The PDK used here is ASAP7 with modified .lib files: the timing, capacitance and power values were changed, while the .lef, .gds and wire RC files are unchanged. All results below are for the modified .lib, and differ from what the original PDK gives.

--- src/rtl/seg7_scan_decoder.sv ---
// Recovers BCD digits from a multiplexed 4-digit active-low 7-segment bus, one frame at a time.
// Capture lands 2 + STABLE_CYCLES edges after a pin change; frame_valid follows the 4th capture by one edge.
module seg7_scan_decoder #(
  parameter int STABLE_CYCLES = 4
) (
  input  logic        clk,
  input  logic        rst,
  input  logic [6:0]  seg_in,
  input  logic [3:0]  an_in,
  output logic [15:0] digits,
  output logic [3:0]  digit_ok,
  output logic        frame_valid,
  output logic        err
);

  typedef enum logic [1:0] {IDLE, SETTLE, HOLD} state_t;

  localparam logic [7:0] STABLE = 8'(STABLE_CYCLES);

  logic [6:0]  seg_s1, seg_s2;
  logic [3:0]  an_s1, an_s2;
  logic [10:0] prev;
  state_t      state;
  logic [7:0]  cnt;
  logic [3:0]  mask, mask_n;
  logic [15:0] shadow, shadow_n;
  logic [3:0]  shadow_ok, shadow_ok_n;

  logic [10:0] samp;
  logic        changed;
  logic        capture;
  logic [3:0]  cap_an;
  logic [6:0]  cap_seg;
  logic        onehot;
  logic        multi;
  logic [4:0]  dec;
  logic        cap_err;
  logic        publish;

  function automatic logic [4:0] decode(input logic [6:0] s);
    case (s)
      7'b1000000: decode = {1'b1, 4'd0};
      7'b1111001: decode = {1'b1, 4'd1};
      7'b0100100: decode = {1'b1, 4'd2};
      7'b0110000: decode = {1'b1, 4'd3};
      7'b0011001: decode = {1'b1, 4'd4};
      7'b0010010: decode = {1'b1, 4'd5};
      7'b0000010: decode = {1'b1, 4'd6};
      7'b1111000: decode = {1'b1, 4'd7};
      7'b0000000: decode = {1'b1, 4'd8};
      7'b0010000: decode = {1'b1, 4'd9};
      default:    decode = {1'b0, 4'hF};
    endcase
  endfunction

  assign samp    = {an_s2, seg_s2};
  assign changed = (samp != prev);
  assign capture = (state == SETTLE) && (cnt == STABLE);
  // prev holds the value that was counted stable, so it is what gets captured
  assign cap_an  = prev[10:7];
  assign cap_seg = prev[6:0];
  assign onehot  = $onehot(cap_an);
  assign multi   = (cap_an != 4'b0000) && !onehot;
  assign dec     = decode(cap_seg);
  assign cap_err = capture && (multi || (onehot && !dec[4]));
  assign publish = (mask == 4'b1111);

  always_comb begin
    shadow_n    = shadow;
    shadow_ok_n = shadow_ok;
    mask_n      = mask;
    if (capture && onehot) begin
      for (int i = 0; i < 4; i++) begin
        if (cap_an[i]) begin
          shadow_n[4*i +: 4] = dec[3:0];
          shadow_ok_n[i]     = dec[4];
          mask_n[i]          = 1'b1;
        end
      end
    end
  end

  always_ff @(posedge clk) begin
    if (rst) begin
      seg_s1      <= '0;
      seg_s2      <= '0;
      an_s1       <= '0;
      an_s2       <= '0;
      prev        <= '0;
      state       <= IDLE;
      cnt         <= '0;
      mask        <= '0;
      shadow      <= 16'hFFFF;
      shadow_ok   <= 4'b0000;
      digits      <= 16'hFFFF;
      digit_ok    <= 4'b0000;
      frame_valid <= 1'b0;
      err         <= 1'b0;
    end else begin
      seg_s1 <= seg_in;
      seg_s2 <= seg_s1;
      an_s1  <= an_in;
      an_s2  <= an_s1;
      prev   <= samp;

      case (state)
        IDLE: begin
          if (changed) begin
            state <= SETTLE;
            cnt   <= 8'd1;
          end
        end
        SETTLE: begin
          if (capture) begin
            state <= changed ? SETTLE : HOLD;
            cnt   <= changed ? 8'd1 : cnt;
          end else if (changed) begin
            cnt <= 8'd1;
          end else if (cnt != 8'hFF) begin
            cnt <= cnt + 8'd1;
          end
        end
        HOLD: begin
          if (changed) begin
            state <= SETTLE;
            cnt   <= 8'd1;
          end
        end
        default: begin
          state <= IDLE;
          cnt   <= '0;
        end
      endcase

      shadow    <= shadow_n;
      shadow_ok <= shadow_ok_n;
      err       <= cap_err;

      // forwarding shadow_n lets a capture on the publishing edge join the frame
      if (publish) begin
        digits      <= shadow_n;
        digit_ok    <= shadow_ok_n;
        frame_valid <= 1'b1;
        mask        <= 4'b0000;
      end else begin
        frame_valid <= 1'b0;
        mask        <= mask_n;
      end
    end
  end

endmodule

--- config.mk ---
export PLATFORM = asap7
export DESIGN_NAME = seg7_scan_decoder
export DESIGN_NICKNAME = d
export VERILOG_FILES = /design/src/rtl/seg7_scan_decoder.sv
export SDC_FILE = /design/constraint.sdc
export NUM_CORES = 1
export LEC_CHECK = 0
export ABC_CLOCK_PERIOD_IN_PS = 440
export BC_NLDM_LIB_FILES = /design/modified/asap7sc7p5t_AO_RVT_FF_nldm_211120.lib /design/modified/asap7sc7p5t_INVBUF_RVT_FF_nldm_220122.lib /design/modified/asap7sc7p5t_OA_RVT_FF_nldm_211120.lib /design/modified/asap7sc7p5t_SIMPLE_RVT_FF_nldm_211120.lib /design/modified/asap7sc7p5t_SEQ_RVT_FF_nldm_220123.lib
export BUFFER_PORTS_ARGS = -buffer_cell BUFx2_ASAP7_75t_R
export CAP_MARGIN = 20
export CORE_ASPECT_RATIO = 0.7
export CORE_MARGIN = 2.5
export CORE_UTILIZATION = 64
export CORNER = BC
export DETAILED_ROUTE_END_ITERATION = 16
export MAX_ROUTING_LAYER = M5
export PLACE_DENSITY = 0.86
export SETUP_SLACK_MARGIN = 20.0
export SYNTH_ARGS = -nofsm -noshare
export SYNTH_HDL_FRONTEND = slang
export SYNTH_SLANG_ARGS = --single-unit
--- constraint.sdc ---
# times in ps, capacitances in fF
create_clock -name clk -period 440 [get_ports clk]
set_clock_uncertainty 15 [all_clocks]
set_input_delay 22 -clock clk [delete_from_list [all_inputs] [get_ports clk]]
set_output_delay 22 -clock clk [all_outputs]
set_load 3 [all_outputs]
--- asap7_excerpts/config.mk ---
# Excerpt of asap7/config.mk
# A value set with ?= is a default, which the design's own settings replace.
export DONT_USE_CELLS          = *x1p*_ASAP7* *xp*_ASAP7*
export DONT_USE_CELLS          += SDF* ICG*
export MIN_ROUTING_LAYER       ?= M2
export MIN_CLK_ROUTING_LAYER   ?= M4
export MAX_ROUTING_LAYER       ?= M7
--- asap7_excerpts/tech.lef ---
# Excerpt of asap7/lef/asap7_tech_1x_201209.lef
LAYER M1
  TYPE ROUTING ;
  DIRECTION VERTICAL ;
  PITCH 0.036 ;
  WIDTH 0.018 ;
END M1
LAYER M2
  TYPE ROUTING ;
  DIRECTION HORIZONTAL ;
  WIDTH 0.018 ;
  PITCH 0.045 0.036 ;
END M2
LAYER M3
  TYPE ROUTING ;
  DIRECTION VERTICAL ;
  PITCH 0.036 ;
  WIDTH 0.018 ;
END M3
LAYER M4
  TYPE ROUTING ;
  DIRECTION HORIZONTAL ;
  PITCH 0.048 ;
  WIDTH 0.024 ;
END M4
LAYER M5
  TYPE ROUTING ;
  DIRECTION VERTICAL ;
  PITCH 0.048 ;
  WIDTH 0.024 ;
END M5
LAYER M6
  TYPE ROUTING ;
  DIRECTION HORIZONTAL ;
  PITCH 0.064 ;
  WIDTH 0.032 ;
END M6
LAYER M7
  TYPE ROUTING ;
  DIRECTION VERTICAL ;
  PITCH 0.064 ;
  WIDTH 0.032 ;
  TYPE ROUTING ;
  DIRECTION VERTICAL ;
END M7
# Excerpt of asap7/lef/asap7sc7p5t_28_R_1x_220121a.lef
SITE asap7sc7p5t
  CLASS CORE ;
  SIZE 0.054 BY 0.270 ;
END asap7sc7p5t
--- asap7_excerpts/setRC.tcl ---
# Excerpt of asap7/setRC.tcl
# Resistance in kohm and capacitance in fF, per um of wire. Final timing uses extracted values instead.
set_layer_rc -layer M2 -resistance 4.62311E-02 -capacitance 1.84542E-01
set_layer_rc -layer M3 -resistance 3.63251E-02 -capacitance 1.53955E-01
set_layer_rc -layer M4 -resistance 2.03083E-02 -capacitance 1.89434E-01
set_layer_rc -layer M5 -resistance 1.93005E-02 -capacitance 1.71593E-01
set_layer_rc -layer M6 -resistance 1.18619E-02 -capacitance 1.76146E-01
set_layer_rc -layer M7 -resistance 1.25311E-02 -capacitance 1.47030E-01
set_wire_rc -signal -resistance 3.23151E-02 -capacitance 1.73323E-01
set_wire_rc -clock -resistance 5.13971E-02 -capacitance 1.44549E-01
--- asap7_excerpts/modified/cells.lib ---
/* modified .lib: these are not the original PDK's values */
/* An excerpt, not the whole library; the values are the modified ones that the flow read. Cells:
   for some kinds of gate, the type with the most instances after synthesis of run 1. Some cells of
   the worst setup path after synthesis of run 1 are included. Some of that path's arcs have their
   delay table, with only the index points near the path's slews and loads. Of an arc's conditions,
   only those that set its delay on the path are kept. The other tables are samples, cut to their
   first index points. Units and nominal conditions, the same in each file, are given once.
   Everything else is left out. */
/* /design/modified/asap7sc7p5t_AO_RVT_FF_nldm_211120.lib (modified) */
library (asap7sc7p5t_AO_RVT_FF_nldm_211120) {
  delay_model : table_lookup;
  capacitive_load_unit (1,ff);
  leakage_power_unit : "1pW";
  time_unit : "1ps";
  voltage_unit : "1V";
  input_threshold_pct_fall : 50;
  input_threshold_pct_rise : 50;
  nom_voltage : 0.77;
  output_threshold_pct_fall : 50;
  output_threshold_pct_rise : 50;
  slew_lower_threshold_pct_fall : 10;
  slew_lower_threshold_pct_rise : 10;
  slew_upper_threshold_pct_fall : 90;
  slew_upper_threshold_pct_rise : 90;
  lu_table_template (delay_template_7x7_x1) {
    variable_1 : input_net_transition;
    variable_2 : total_output_net_capacitance;
  }
  power_lut_template (power_template_7x7_x1) {
    variable_1 : input_transition_time;
    variable_2 : total_output_net_capacitance;
  }
  cell (AO21x1_ASAP7_75t_R) {
    area : 0.08748;
    leakage_power () {
      value : 74.6337;
    }
    pin (Y) {
      direction : output;
      function : "(A1 * A2) + (B)";
      max_capacitance : 46.08;
      timing () {
        related_pin : "A1";
        timing_sense : positive_unate;
        timing_type : combinational;
        cell_rise (delay_template_7x7_x1) {
          index_1 ("5, 10, 20");
          index_2 ("0.72, 1.44");
          values ( \
            "7.99858, 9.47414", \
            "8.5681, 10.0461", \
            "9.51106, 11.0161" \
          );
        }
      }
      internal_power () {
        related_pin : "B";
        when : "(!A1 * !A2)";
        rise_power (power_template_7x7_x1) {
          index_1 ("5, 10, 20");
          index_2 ("0.72, 1.44, 2.88");
          values ( \
            "0.143247, 0.149986, 0.155831", \
            "0.136369, 0.141915, 0.147964", \
            "0.132342, 0.137369, 0.143757" \
          );
        }
      }
    }
    pin (A1) {
      direction : input;
      capacitance : 0.669609;
      rise_capacitance : 0.669609;
      fall_capacitance : 0.660525;
    }
    pin (A2) {
      direction : input;
      capacitance : 0.684907;
      rise_capacitance : 0.684907;
      fall_capacitance : 0.684721;
    }
    pin (B) {
      direction : input;
      capacitance : 0.68522;
      rise_capacitance : 0.676963;
      fall_capacitance : 0.68522;
    }
  }
}
/* /design/modified/asap7sc7p5t_INVBUF_RVT_FF_nldm_220122.lib (modified) */
library (asap7sc7p5t_INVBUF_RVT_FF_nldm_211120) {
  lu_table_template (delay_template_7x7_x1) {
    variable_1 : input_net_transition;
    variable_2 : total_output_net_capacitance;
  }
  cell (BUFx2_ASAP7_75t_R) {
    area : 0.0729;
    leakage_power () {
      value : 51.3174;
    }
    pin (Y) {
      direction : output;
      function : "A";
      max_capacitance : 92.16;
    }
    pin (A) {
      direction : input;
      capacitance : 0.796318;
      rise_capacitance : 0.796318;
      fall_capacitance : 0.795854;
    }
  }
  cell (BUFx6f_ASAP7_75t_R) {
    area : 0.1458;
    pin (Y) {
      direction : output;
      function : "A";
      max_capacitance : 184.32;
      timing () {
        related_pin : "A";
        timing_sense : positive_unate;
        timing_type : combinational;
        cell_fall (delay_template_7x7_x1) {
          index_1 ("10, 20, 40");
          index_2 ("5.76, 11.52");
          values ( \
            "14.9841, 17.745", \
            "18.0847, 20.795", \
            "22.59, 25.426" \
          );
        }
      }
    }
    pin (A) {
      direction : input;
      capacitance : 1.83976;
      rise_capacitance : 1.83976;
      fall_capacitance : 1.83488;
    }
  }
  cell (INVx1_ASAP7_75t_R) {
    area : 0.04374;
    leakage_power () {
      value : 18.2651;
    }
    pin (Y) {
      direction : output;
      function : "!A";
      max_capacitance : 46.08;
      timing () {
        related_pin : "A";
        timing_sense : negative_unate;
        timing_type : combinational;
        cell_fall (delay_template_7x7_x1) {
          index_1 ("20, 40, 80");
          index_2 ("1.44, 2.88, 5.76, 11.52");
          values ( \
            "6.70573, 9.47687, 14.0245, 22.7274", \
            "8.59102, 12.3382, 17.9849, 26.9986", \
            "10.9065, 15.8539, 23.5138, 35.0031" \
          );
        }
      }
    }
    pin (A) {
      direction : input;
      capacitance : 0.765762;
      rise_capacitance : 0.765719;
      fall_capacitance : 0.765762;
    }
  }
}
/* /design/modified/asap7sc7p5t_OA_RVT_FF_nldm_211120.lib (modified) */
library (asap7sc7p5t_OA_RVT_FF_nldm_211120) {
  lu_table_template (delay_template_7x7_x1) {
    variable_1 : input_net_transition;
    variable_2 : total_output_net_capacitance;
  }
  cell (OA211x2_ASAP7_75t_R) {
    area : 0.11664;
    pin (Y) {
      direction : output;
      function : "(A1 * B * C) + (A2 * B * C)";
      max_capacitance : 92.16;
      timing () {
        related_pin : "C";
        timing_sense : positive_unate;
        timing_type : combinational;
        when : "(A1 * A2 * B)";
        cell_fall (delay_template_7x7_x1) {
          index_1 ("10, 20");
          index_2 ("2.88, 5.76");
          values ( \
            "34.4312, 39.4749", \
            "38.0126, 43.0397" \
          );
        }
      }
    }
    pin (A1) {
      direction : input;
      capacitance : 0.573636;
      rise_capacitance : 0.568837;
      fall_capacitance : 0.573636;
    }
    pin (A2) {
      direction : input;
      capacitance : 0.604644;
      rise_capacitance : 0.604271;
      fall_capacitance : 0.604644;
    }
    pin (B) {
      direction : input;
      capacitance : 0.463238;
      rise_capacitance : 0.463238;
      fall_capacitance : 0.456108;
    }
    pin (C) {
      direction : input;
      capacitance : 0.474097;
      rise_capacitance : 0.474097;
      fall_capacitance : 0.465491;
    }
  }
  cell (OA21x2_ASAP7_75t_R) {
    area : 0.10206;
    leakage_power () {
      value : 124.313;
    }
    pin (Y) {
      direction : output;
      function : "(A1 * B) + (A2 * B)";
      max_capacitance : 92.16;
    }
    pin (A1) {
      direction : input;
      capacitance : 0.655458;
      rise_capacitance : 0.646727;
      fall_capacitance : 0.655458;
    }
    pin (A2) {
      direction : input;
      capacitance : 0.687399;
      rise_capacitance : 0.687399;
      fall_capacitance : 0.687326;
    }
    pin (B) {
      direction : input;
      capacitance : 0.6745;
      rise_capacitance : 0.6745;
      fall_capacitance : 0.667007;
    }
  }
}
/* /design/modified/asap7sc7p5t_SIMPLE_RVT_FF_nldm_211120.lib (modified) */
library (asap7sc7p5t_SIMPLE_RVT_FF_nldm_250407) {
  lu_table_template (delay_template_7x7) {
    variable_1 : input_net_transition;
    variable_2 : total_output_net_capacitance;
  }
  power_lut_template (power_template_7x7) {
    variable_1 : input_transition_time;
    variable_2 : total_output_net_capacitance;
  }
  cell (AND2x2_ASAP7_75t_R) {
    area : 0.08748;
    cell_leakage_power : 84.9922;
    leakage_power () {
      value : 84.9922;
    }
    pin (Y) {
      direction : output;
      function : "(A * B)";
      max_capacitance : 92.16;
      timing () {
        related_pin : "A";
        timing_sense : positive_unate;
        timing_type : combinational;
        cell_rise (delay_template_7x7) {
          index_1 ("5, 10");
          index_2 ("1.44, 2.88, 5.76");
          values ( \
            "10.9948, 12.8775, 16.1251", \
            "11.7287, 13.6096, 16.8529" \
          );
        }
      }
    }
    pin (A) {
      direction : input;
      capacitance : 0.825669;
      rise_capacitance : 0.825669;
      fall_capacitance : 0.809185;
    }
    pin (B) {
      direction : input;
      capacitance : 0.842436;
      rise_capacitance : 0.841163;
      fall_capacitance : 0.842436;
    }
  }
  cell (NAND2x1_ASAP7_75t_R) {
    area : 0.08748;
    cell_leakage_power : 43.0835;
    leakage_power () {
      value : 43.0835;
    }
    pin (Y) {
      direction : output;
      function : "(!A) + (!B)";
      max_capacitance : 46.08;
      timing () {
        related_pin : "A";
        timing_sense : negative_unate;
        timing_type : combinational;
        cell_rise (delay_template_7x7) {
          index_1 ("5, 10");
          index_2 ("0.72, 1.44, 2.88");
          values ( \
            "6.35905, 8.0009, 11.1924", \
            "7.70306, 9.35472, 12.568" \
          );
        }
      }
      internal_power () {
        related_pin : "B";
        rise_power (power_template_7x7) {
          index_1 ("5, 10");
          index_2 ("0.72, 1.44, 2.88");
          values ( \
            "0.170935, 0.186887, 0.201483", \
            "0.155903, 0.169743, 0.185841" \
          );
        }
      }
    }
    pin (A) {
      direction : input;
      capacitance : 1.03582;
      rise_capacitance : 1.03582;
      fall_capacitance : 1.0035;
    }
    pin (B) {
      direction : input;
      capacitance : 1.03733;
      rise_capacitance : 1.03578;
      fall_capacitance : 1.03733;
    }
  }
  cell (NOR2x1_ASAP7_75t_R) {
    area : 0.08748;
    cell_leakage_power : 30.2761;
    leakage_power () {
      value : 30.2761;
    }
    pin (Y) {
      direction : output;
      function : "(!A * !B)";
      max_capacitance : 46.08;
      timing () {
        related_pin : "A";
        timing_sense : negative_unate;
        timing_type : combinational;
        cell_rise (delay_template_7x7) {
          index_1 ("5, 10");
          index_2 ("0.72, 1.44");
          values ( \
            "4.1873, 5.35312", \
            "4.93943, 6.14246" \
          );
        }
      }
    }
    pin (A) {
      direction : input;
      capacitance : 1.47074;
      rise_capacitance : 1.42121;
      fall_capacitance : 1.47074;
    }
    pin (B) {
      direction : input;
      capacitance : 1.49066;
      rise_capacitance : 1.49066;
      fall_capacitance : 1.48801;
    }
  }
  cell (OR3x1_ASAP7_75t_R) {
    area : 0.08748;
    cell_leakage_power : 35.6753;
    leakage_power () {
      value : 35.6753;
    }
    pin (Y) {
      direction : output;
      function : "(A) + (B) + (C)";
      max_capacitance : 46.08;
    }
    pin (A) {
      direction : input;
      capacitance : 0.882488;
      rise_capacitance : 0.882488;
      fall_capacitance : 0.88083;
    }
    pin (B) {
      direction : input;
      capacitance : 0.827802;
      rise_capacitance : 0.811971;
      fall_capacitance : 0.827802;
    }
    pin (C) {
      direction : input;
      capacitance : 0.872462;
      rise_capacitance : 0.85477;
      fall_capacitance : 0.872462;
    }
  }
  cell (OR4x1_ASAP7_75t_R) {
    area : 0.10206;
    pin (Y) {
      direction : output;
      function : "(A) + (B) + (C) + (D)";
      max_capacitance : 46.08;
      timing () {
        related_pin : "C";
        timing_sense : positive_unate;
        timing_type : combinational;
        cell_fall (delay_template_7x7) {
          index_1 ("10, 20");
          index_2 ("0.72, 1.44");
          values ( \
            "20.4645, 22.7311", \
            "21.8604, 24.1242" \
          );
        }
      }
    }
    pin (A) {
      direction : input;
      capacitance : 0.886856;
      rise_capacitance : 0.886856;
      fall_capacitance : 0.884763;
    }
    pin (B) {
      direction : input;
      capacitance : 0.828421;
      rise_capacitance : 0.812894;
      fall_capacitance : 0.828421;
    }
    pin (C) {
      direction : input;
      capacitance : 0.826651;
      rise_capacitance : 0.809549;
      fall_capacitance : 0.826651;
    }
    pin (D) {
      direction : input;
      capacitance : 0.851098;
      rise_capacitance : 0.832505;
      fall_capacitance : 0.851098;
    }
  }
  cell (XNOR2x2_ASAP7_75t_R) {
    area : 0.16038;
    cell_leakage_power : 140.472;
    leakage_power () {
      value : 140.472;
    }
    pin (Y) {
      direction : output;
      function : "(A * B) + (!A * !B)";
      max_capacitance : 92.16;
      timing () {
        related_pin : "A";
        timing_sense : non_unate;
        timing_type : combinational;
        cell_rise (delay_template_7x7) {
          index_1 ("5, 10, 20");
          index_2 ("1.44, 2.88");
          values ( \
            "14.1, 15.6418", \
            "14.8857, 16.4312", \
            "16.2608, 17.8043" \
          );
        }
      }
    }
    pin (A) {
      direction : input;
      capacitance : 1.39609;
      rise_capacitance : 1.38782;
      fall_capacitance : 1.39609;
    }
    pin (B) {
      direction : input;
      capacitance : 1.3085;
      rise_capacitance : 1.3085;
      fall_capacitance : 1.1845;
    }
  }
}
/* /design/modified/asap7sc7p5t_SEQ_RVT_FF_nldm_220123.lib (modified) */
library (asap7sc7p5t_SEQ_RVT_FF_nldm_220123) {
  lu_table_template (delay_template_7x7) {
    variable_1 : input_net_transition;
    variable_2 : total_output_net_capacitance;
  }
  power_lut_template (passive_power_template_7x1) {
    variable_1 : input_transition_time;
  }
  cell (DFFHQNx1_ASAP7_75t_R) {
    area : 0.2916;
    leakage_power () {
      value : 114.53;
    }
    pin (QN) {
      direction : output;
      function : "IQN";
      max_capacitance : 46.08;
      timing () {
        related_pin : "CLK";
        timing_sense : non_unate;
        timing_type : rising_edge;
        cell_rise (delay_template_7x7) {
          index_1 ("5, 10");
          index_2 ("5.76, 11.52");
          values ( \
            "51.6495, 67.6078", \
            "53.2093, 69.1807" \
          );
        }
      }
    }
    pin (CLK) {
      direction : input;
      capacitance : 0.642072;
      rise_capacitance : 0.636462;
      fall_capacitance : 0.642072;
      internal_power () {
        when : "(!D * !QN)";
        fall_power (passive_power_template_7x1) {
          index_1 ("5, 10");
          values ( \
            "0.576651, 0.571996" \
          );
        }
      }
    }
    pin (D) {
      direction : input;
      capacitance : 0.76426;
      rise_capacitance : 0.76426;
      fall_capacitance : 0.761685;
    }
    ff (IQN,IQNN) {
      clocked_on : "CLK";
      next_state : "!D";
    }
  }
}
(results with the modified .lib)
Cells and area after synthesis of run 1, for the excerpt's cell types

Cells by type:

| cell             | number | area of all instances (um^2) |
|---|---|---|
| DFFHQNx1         | 89     | 25.952 |
| INVx1            | 47     | 2.056 |
| NAND2x1          | 31     | 2.712 |
| AO21x1           | 30     | 2.624 |
| NOR2x1           | 27     | 2.362 |
| AND2x2           | 26     | 2.274 |
| OR3x1            | 24     | 2.100 |
| BUFx2            | 19     | 1.385 |
| OA21x2           | 17     | 1.735 |
| OA211x2          | 14     | 1.633 |
| XNOR2x2          | 12     | 1.925 |
| BUFx6f           | 2      | 0.292 |
| OR4x1            | 2      | 0.204 |
| other types (20) | 88     | 10.410 |
| all cells        | 428    | 57.664 |

Worst setup path after synthesis of run 1, arc by arc

Ideal clock, no wire load.

Path kind: register to register
Clock arrival at the launching flip-flop: 0.0 ps

Arc by arc:

| cell     | arc     | transitions | input transition (ps) | load capacitance (fF) | arc delay (ps) | output arrival (ps) |
|---|---|---|---|---|---|---|
| DFFHQNx1 | CLK->QN | rise->rise  | 0.0                   | 6.56                  | 52.3           | 52.3 |
| INVx1    | A->Y    | rise->fall  | 46.5                  | 3.82                  | 14.9           | 67.2 |
| OR4x1    | C->Y    | fall->fall  | 18.8                  | 1.33                  | 23.6           | 90.8 |
| OA211x2  | C->Y    | fall->fall  | 10.8                  | 3.48                  | 35.8           | 126.5 |
| OR3x1    | C->Y    | fall->fall  | 17.8                  | 1.83                  | 20.3           | 146.8 |
| BUFx6f   | A->Y    | fall->fall  | 11.7                  | 8.39                  | 16.8           | 163.6 |
| OR2x2    | A->Y    | fall->fall  | 10.6                  | 0.60                  | 13.0           | 176.6 |
| OA211x2  | A2->Y   | fall->fall  | 5.2                   | 0.76                  | 22.9           | 199.5 |

Arrival time: 199.5 ps
Data required time: 414.0 ps
Setup slack: 214.5 ps

(results with the modified .lib)
==> impl_metrics.env, run 1 <==
export IMPL_status="finished, final reports clean"
export IMPL_synth_ff_type="DFFHQNx1"
export IMPL_finalHoldViolCount=0
export IMPL_ys_top_cells_by_area="DFFHQNx1 (45%), NAND2x1 (4.7%), AO21x1 (4.6%)"
export IMPL_pwr_share_clk_pct=37.9
export IMPL_rsz0062_at_grt="false"
export IMPL_cts_tree="built"
export IMPL_grt_use_m4_pct=3.00
export IMPL_crit_buf_inv=1
export IMPL_antennaDiodeCount=0
export IMPL_grt_use_m2_pct=13.9
export IMPL_drc_errors=0
export IMPL_grt_busiest_layer="M2"
export IMPL_dp_hpwl_um=719
export IMPL_grt_usage_pct=8.37
export IMPL_synth_top_area_share_pct=45.0
export IMPL_area_growth_pct=13.1
export IMPL_cpPeakStageDelay_ps=60
export IMPL_period_needed_ps=242
export IMPL_layout_common_cells="DFFHQNx1 (89), BUFx2 (78), INVx1 (47), NAND2x1 (31), AO21x1 (30)"
export IMPL_drive_gt1_share_pct=38.1
export IMPL_setup_tns_ps=0
export IMPL_relSlewSlack_pct=53.4
export IMPL_final_common_cell="DFFHQNx1"
export IMPL_syn_nets=441
export IMPL_place_area_sq_um=59.9
export IMPL_cts_resized=0
export IMPL_arrival_ps=279
export IMPL_finalSetupViolations=0
export IMPL_cts_clk_slew_worst_paths_ps=23
export IMPL_cts_buffer_depth=2
export IMPL_clk_latency_ps=53
export IMPL_yosysTopAreaCell="DFFHQNx1"
export IMPL_layout_cells_non_filler=555
export IMPL_cts_htree_levels=3
export IMPL_drtPass1Iterations=4
export IMPL_gp_congestion=0.604
export IMPL_syn_mean_instance_area_sq_um=0.135
export IMPL_critPathTopFamily="compound AO/OA/AOI/OAI gates"
export IMPL_wl_per_cell_um=1.95
export IMPL_die_area_sq_um=212
export IMPL_slew_violations=0
export IMPL_cellLeakagePower_uw=0.0321
export IMPL_whs_ps=9.07
export IMPL_grt_pass1_vias=3576
export IMPL_powerDensity_nw_per_um2=7570
export IMPL_ys_ff_latch=89
export IMPL_async_flop_share_pct=0
export IMPL_routed_wl_um=1080
export IMPL_core_area_sq_um=85.3
export IMPL_fin_crit_sh_pct=55.0
export IMPL_grt_max_degree=54
export IMPL_p_sw_share_pct=35.0
export IMPL_p_int_uw=321
export IMPL_numPortBuffers=34
export IMPL_via_count=3835
export IMPL_start_util_pct=67.6
export IMPL_crit_chain="INVx1 > OR4x1 > OA211x2 > OR3x1 > OA21x2 > OA21x2"
export IMPL_top_level_ports=35
export IMPL_dp_cells=495
export IMPL_overflow=0
export IMPL_die_x_um=16.3
export IMPL_ant_nets=0
export IMPL_drv_cap=0
export IMPL_viasPerCell=6.91
export IMPL_die_y_um=12.9
export IMPL_critPathLaunchType="flop"
export IMPL_cpMaxStageDelayCell="DFFHQNx1"
export IMPL_max_freq_mhz=4130
export IMPL_synth_area_sq_um=57.7
export IMPL_hold_path_class="in -> reg"
export IMPL_final_nets=507
export IMPL_crit_required_ps=477
export IMPL_numClockSinks=89
export IMPL_crit_type="reg -> reg"
export IMPL_ys_warnings_count=1
export IMPL_fillers=365
export IMPL_grt_pass1_wl_um=1760
export IMPL_syn_inst=428
export IMPL_path_common_cell="OA21x2"
export IMPL_fin_util_pct=76.4
export IMPL_synth_distinct_cells=33
export IMPL_final_cell_area_sq_um=65.2
export IMPL_cp_end_kind="flop"
export IMPL_cts_made_buffers=9
export IMPL_seq_power_share_pct=51.8
export IMPL_drt_iter0_markers=127
export IMPL_pwr_share_comb_pct=10.3
export IMPL_grt_use_m3_pct=12.9
export IMPL_ys_seq_area_share_pct=45.0
export IMPL_power_switching_uw=173
export IMPL_peakVddDrop_mv=3.78
export IMPL_root_buffer="BUFx4"
export IMPL_critPathMaxFanout=9
export IMPL_tightest_slew_ps=149
export IMPL_row_count=28
-- stage by stage --
stage | worst slack (ps) | total power, uW
CTS | 199 | 493
floorplan | 214 | 304
detailed placement | 197 | 309
finish | 198 | 494
global placement | 203 | 308
global route | 192 | 506
-- registers in the layout, indices dropped and copies added (netlist names) --
signal	flops
shadow	16
cnt	8
an_s1	4
frame_valid	1
state	2
prev	11
digits	16
mask	4
digit_ok	4
seg_s1	7
seg_s2	7
shadow_ok	4
err	1
an_s2	4
-- power groups by stage --
stage               Combinational [uW]  Clock (uW)  Sequential (uW)
floorplan                         42.5           0              262
global placement                  42.6           0              265
detailed placement                43.3           0              265
CTS                               49.7         188              255
global route                      53.0         197              256
finish                            50.8         187              256
-- final timing paths --
kind,startpoint,to,slack [ps],depth (start not counted)
setup / recovery,prev[9],digits[13],198,6
hold / removal,rst,an_s2[3],9,3
setup reg to reg,prev[9],digits[13],198,6
hold reg to reg,an_s1[0],an_s2[0],15,1
-- repair_timing --
item,CTS,global route
setup buffers,0,0
hold buffers,44,0
endpoints found under the hold margin,11,0
-- synth_stat cells, types with 3 or more instances --
cell type / number
AOI22x1: 8
INVx1: 47
NOR3x1: 3
OR2x2: 15
DFFHQNx1: 89
OR3x1: 24
NOR2x1: 27
OA21x2: 17
AND3x1: 15
NAND2x1: 31
XNOR2x2: 12
AO21x1: 30
OAI21x1: 3
AOI21x1: 6
AND2x2: 26
OR5x1: 5
OA31x2: 4
AND4x1: 10
OA211x2: 14
AO221x1: 5
BUFx2: 19
-- final cells by class --
type,count,area (sq um),area share [%]
clock buffers,12,1.50,2.30
clock inverters,4,0.612,0.939
inverters,47,2.06,3.15
multi-input cells,268,27.7,42.5
flip-flops and latches,89,26.0,39.8
well taps,56,1.63,2.50
repair buffers,79,5.77,8.85
-- routing by layer --
| layer | vias to the layer above | wire (um) |
|---|---|---|
| M7 | - | 0 |
| M6 | 0 | 0 |
| M5 | 0 | 18 |
| M4 | 22 | 113 |
| M3 | 195 | 524 |
| M2 | 2047 | 427 |
| M1 | 1571 | - |
-- worst register-to-register path: stages, from the launching register on --
cell and delay, ps:
DFFHQNx1 60, INVx1 18, OR4x1 26, OA211x2 37, OR3x1 35, OA21x2 32, OA21x2 19
-- logic make-up (layout without fill, tap and decap cells) --
group / Yosys count / in the layout / share of synthesized area, %
simple gates: 163 / 163 / 25.9
compound gates: 92 / 92 / 18.5
flops: 89 / 89 / 45.0
buf+inv: 71 / 142 / 6.98
xor+xnor: 13 / 13 / 3.62
No activity file was read; power rests on OpenSTA's default activity.
==> inputs of run 2 (changes only) <==
- ABC_CLOCK_PERIOD_IN_PS: 440 -> 210
- CORE_UTILIZATION: 64 -> 54
- PLACE_DENSITY: 0.86 -> 0.78
- clock period: 440 -> 210 ps (I/O delays scaled with it)
(results with the modified .lib)
==> impl_metrics.env, run 2 (synthesized netlist as in run 1, its figures left out) <==
export IMPL_status="finished, final reports clean"
export IMPL_setup_tns_ps=0
export IMPL_relSlewSlack_pct=73.8
export IMPL_r2r_end="digits[1]"
export IMPL_finalHoldViolCount=0
export IMPL_cts_clk_slew_worst_paths_ps=23
export IMPL_cts_buffer_depth=2
export IMPL_wl_per_cell_um=1.81
export IMPL_drt_iter0_markers=95
export IMPL_core_area_sq_um=103
export IMPL_place_area_sq_um=64.3
export IMPL_root_buffer="BUFx4"
export IMPL_wl_m2_um=461
export IMPL_hold_depth=5
export IMPL_period_needed_ps=208
export IMPL_max_freq_mhz=4800
export IMPL_final_common_cell="BUFx2"
export IMPL_crit_required_ps=247
export IMPL_grt_pass1_wl_um=1830
export IMPL_start_util_pct=56.0
export IMPL_drtPass1Iterations=4
export IMPL_whs_ps=4.44
export IMPL_cts_tree="built"
export IMPL_r2r_start="prev[9]"
export IMPL_peakVddDrop_mv=4.69
export IMPL_viasPerCell=6.60
export IMPL_cp_depth=6
export IMPL_slew_violations=0
export IMPL_finalSetupViolations=0
export IMPL_tightest_slew_ps=84.0
export IMPL_cts_made_buffers=9
export IMPL_regToRegSetupSlack_ps=2
export IMPL_min_from="rst"
export IMPL_fin_crit_sh_pct=99.2
export IMPL_cellLeakagePower_uw=0.0370
export IMPL_grt_pass1_vias=3837
export IMPL_r2r_cells=6
export IMPL_drv_cap=0
export IMPL_layout_common_cells="BUFx2 (91), DFFHQNx1 (80), INVx1 (46), BUFx3 (42), AO21x1 (30)"
export IMPL_cpPeakStageDelay_ps=49
export IMPL_arrival_ps=245
export IMPL_ant_nets=0
export IMPL_top_level_ports=35
export IMPL_die_area_sq_um=237
export IMPL_overflow=0
export IMPL_drc_errors=0
export IMPL_row_count=31
export IMPL_numPortBuffers=34
export IMPL_via_count=4107
export IMPL_clk_latency_ps=52
export IMPL_cp_end_kind="flop"
export IMPL_cpMaxStageDelayCell="DFFHQNx2"
export IMPL_top_layer="M5"
export IMPL_routed_wl_um=1130
export IMPL_crit_buf_inv=1
export IMPL_final_nets=568
export IMPL_critPathMaxFanout=8
export IMPL_path_common_cell="OA21x2"
export IMPL_numClockSinks=89
export IMPL_rsz0062_at_grt="true"
export IMPL_wl_m4_um=97
export IMPL_area_growth_pct=23.2
export IMPL_power_uw=1030
export IMPL_grt_usage_pct=7.74
export IMPL_powerDensity_nw_per_um2=14400
export IMPL_cts_htree_levels=3
export IMPL_top_regs="digits x16, shadow x16, prev x11"
export IMPL_antennaDiodeCount=0
export IMPL_dp_hpwl_um=766
export IMPL_die_x_um=17.4
export IMPL_drive_gt1_share_pct=48.6
export IMPL_hold_path_class="in -> reg"
export IMPL_critPathTopFamily="compound AO/OA/AOI/OAI gates"
export IMPL_critPathLaunchType="flop"
export IMPL_crit_chain="INVx2 > OR4x1 > OA211x2 > OR3x4 > OA21x2 > OA21x2"
export IMPL_final_cell_area_sq_um=71.1
export IMPL_fillers=516
export IMPL_wl_m3_um=549
export IMPL_crit_type="reg -> reg"
export IMPL_hold_end="prev[1]"
export IMPL_gp_congestion=0.634
export IMPL_grt_max_degree=54
export IMPL_die_y_um=13.6
[run 2: cell types whose count changed in the layout (fill, tap and decap cells not counted), sizes merged]
cell	before	now
BUF	91	150
INV	50	53
CKINVDC	1	0
[run 2: per-layer routing]
| layer | GRT usage (%) | vias up |
|---|---|---|
| M7 | - | - |
| M1 | - | 1693 |
| M6 | - | 0 |
| M2 | 12.8 | 2205 |
| M5 | 1.45 | 0 |
| M4 | 2.27 | 23 |
| M3 | 12.2 | 186 |
[run 2: power by group]
part / leakage (uW) / internal [uW] / switching, uW
clock: 0.000712 / 90.7 / 268
combinational: 0.0259 / 59.6 / 81.9
sequential: 0.0104 / 513 / 12.7
[run 2: worst max path at each step]
stage | start | to | slack, ps
after global placement | prev[3] | digit_ok[0] | -5
after floorplan | prev[3] | err | -5
after detailed placement | prev[3] | shadow_ok[2] | -7
after CTS | prev[7] | digits[1] | 2
after global routing | prev[9] | digits[1] | -1
final | prev[9] | digits[1] | 2
[run 2: tightest hold or removal path: cells and delay by family]
kind | cells | cell delay [ps]
AND/OR/NAND/NOR | 1 | 7
buffers and inverters | 4 | 63
[run 2: metrics by stage]
step | util, % | worst slack (ps) | cells
final | 69.0 | 1.61 | 622
after floorplan | - | -4.95 | 428
after global routing | 69.0 | -1.37 | 622
after CTS | 68.8 | 2.48 | 621
after detailed placement | 62.4 | -7.26 | 543
after global placement | 62.4 | -4.71 | 543
[run 2: timing repair]
action                                  in CTS  in global routing
endpoints found under the setup margin      47                 48
hold buffers                                57                  0
cloned                                       0                  0
setup buffers                                5                  1
gates resized for setup                     11                  2
pin swaps                                   25                 12
hold endpoints to repair                    67                  0
[run 2: cell type report]
| type | instances | area (sq um) | share of cell area, % |
|---|---|---|---|
| multi-input cells | 268 | 28.1 | 39.6 |
| well taps | 62 | 1.81 | 2.54 |
| repair buffers | 140 | 11.3 | 15.9 |
| clock inverters | 6 | 0.452 | 0.636 |
| flip-flops and latches | 89 | 26.1 | 36.7 |
| clock buffers | 10 | 1.15 | 1.62 |
| inverters | 47 | 2.10 | 2.95 |
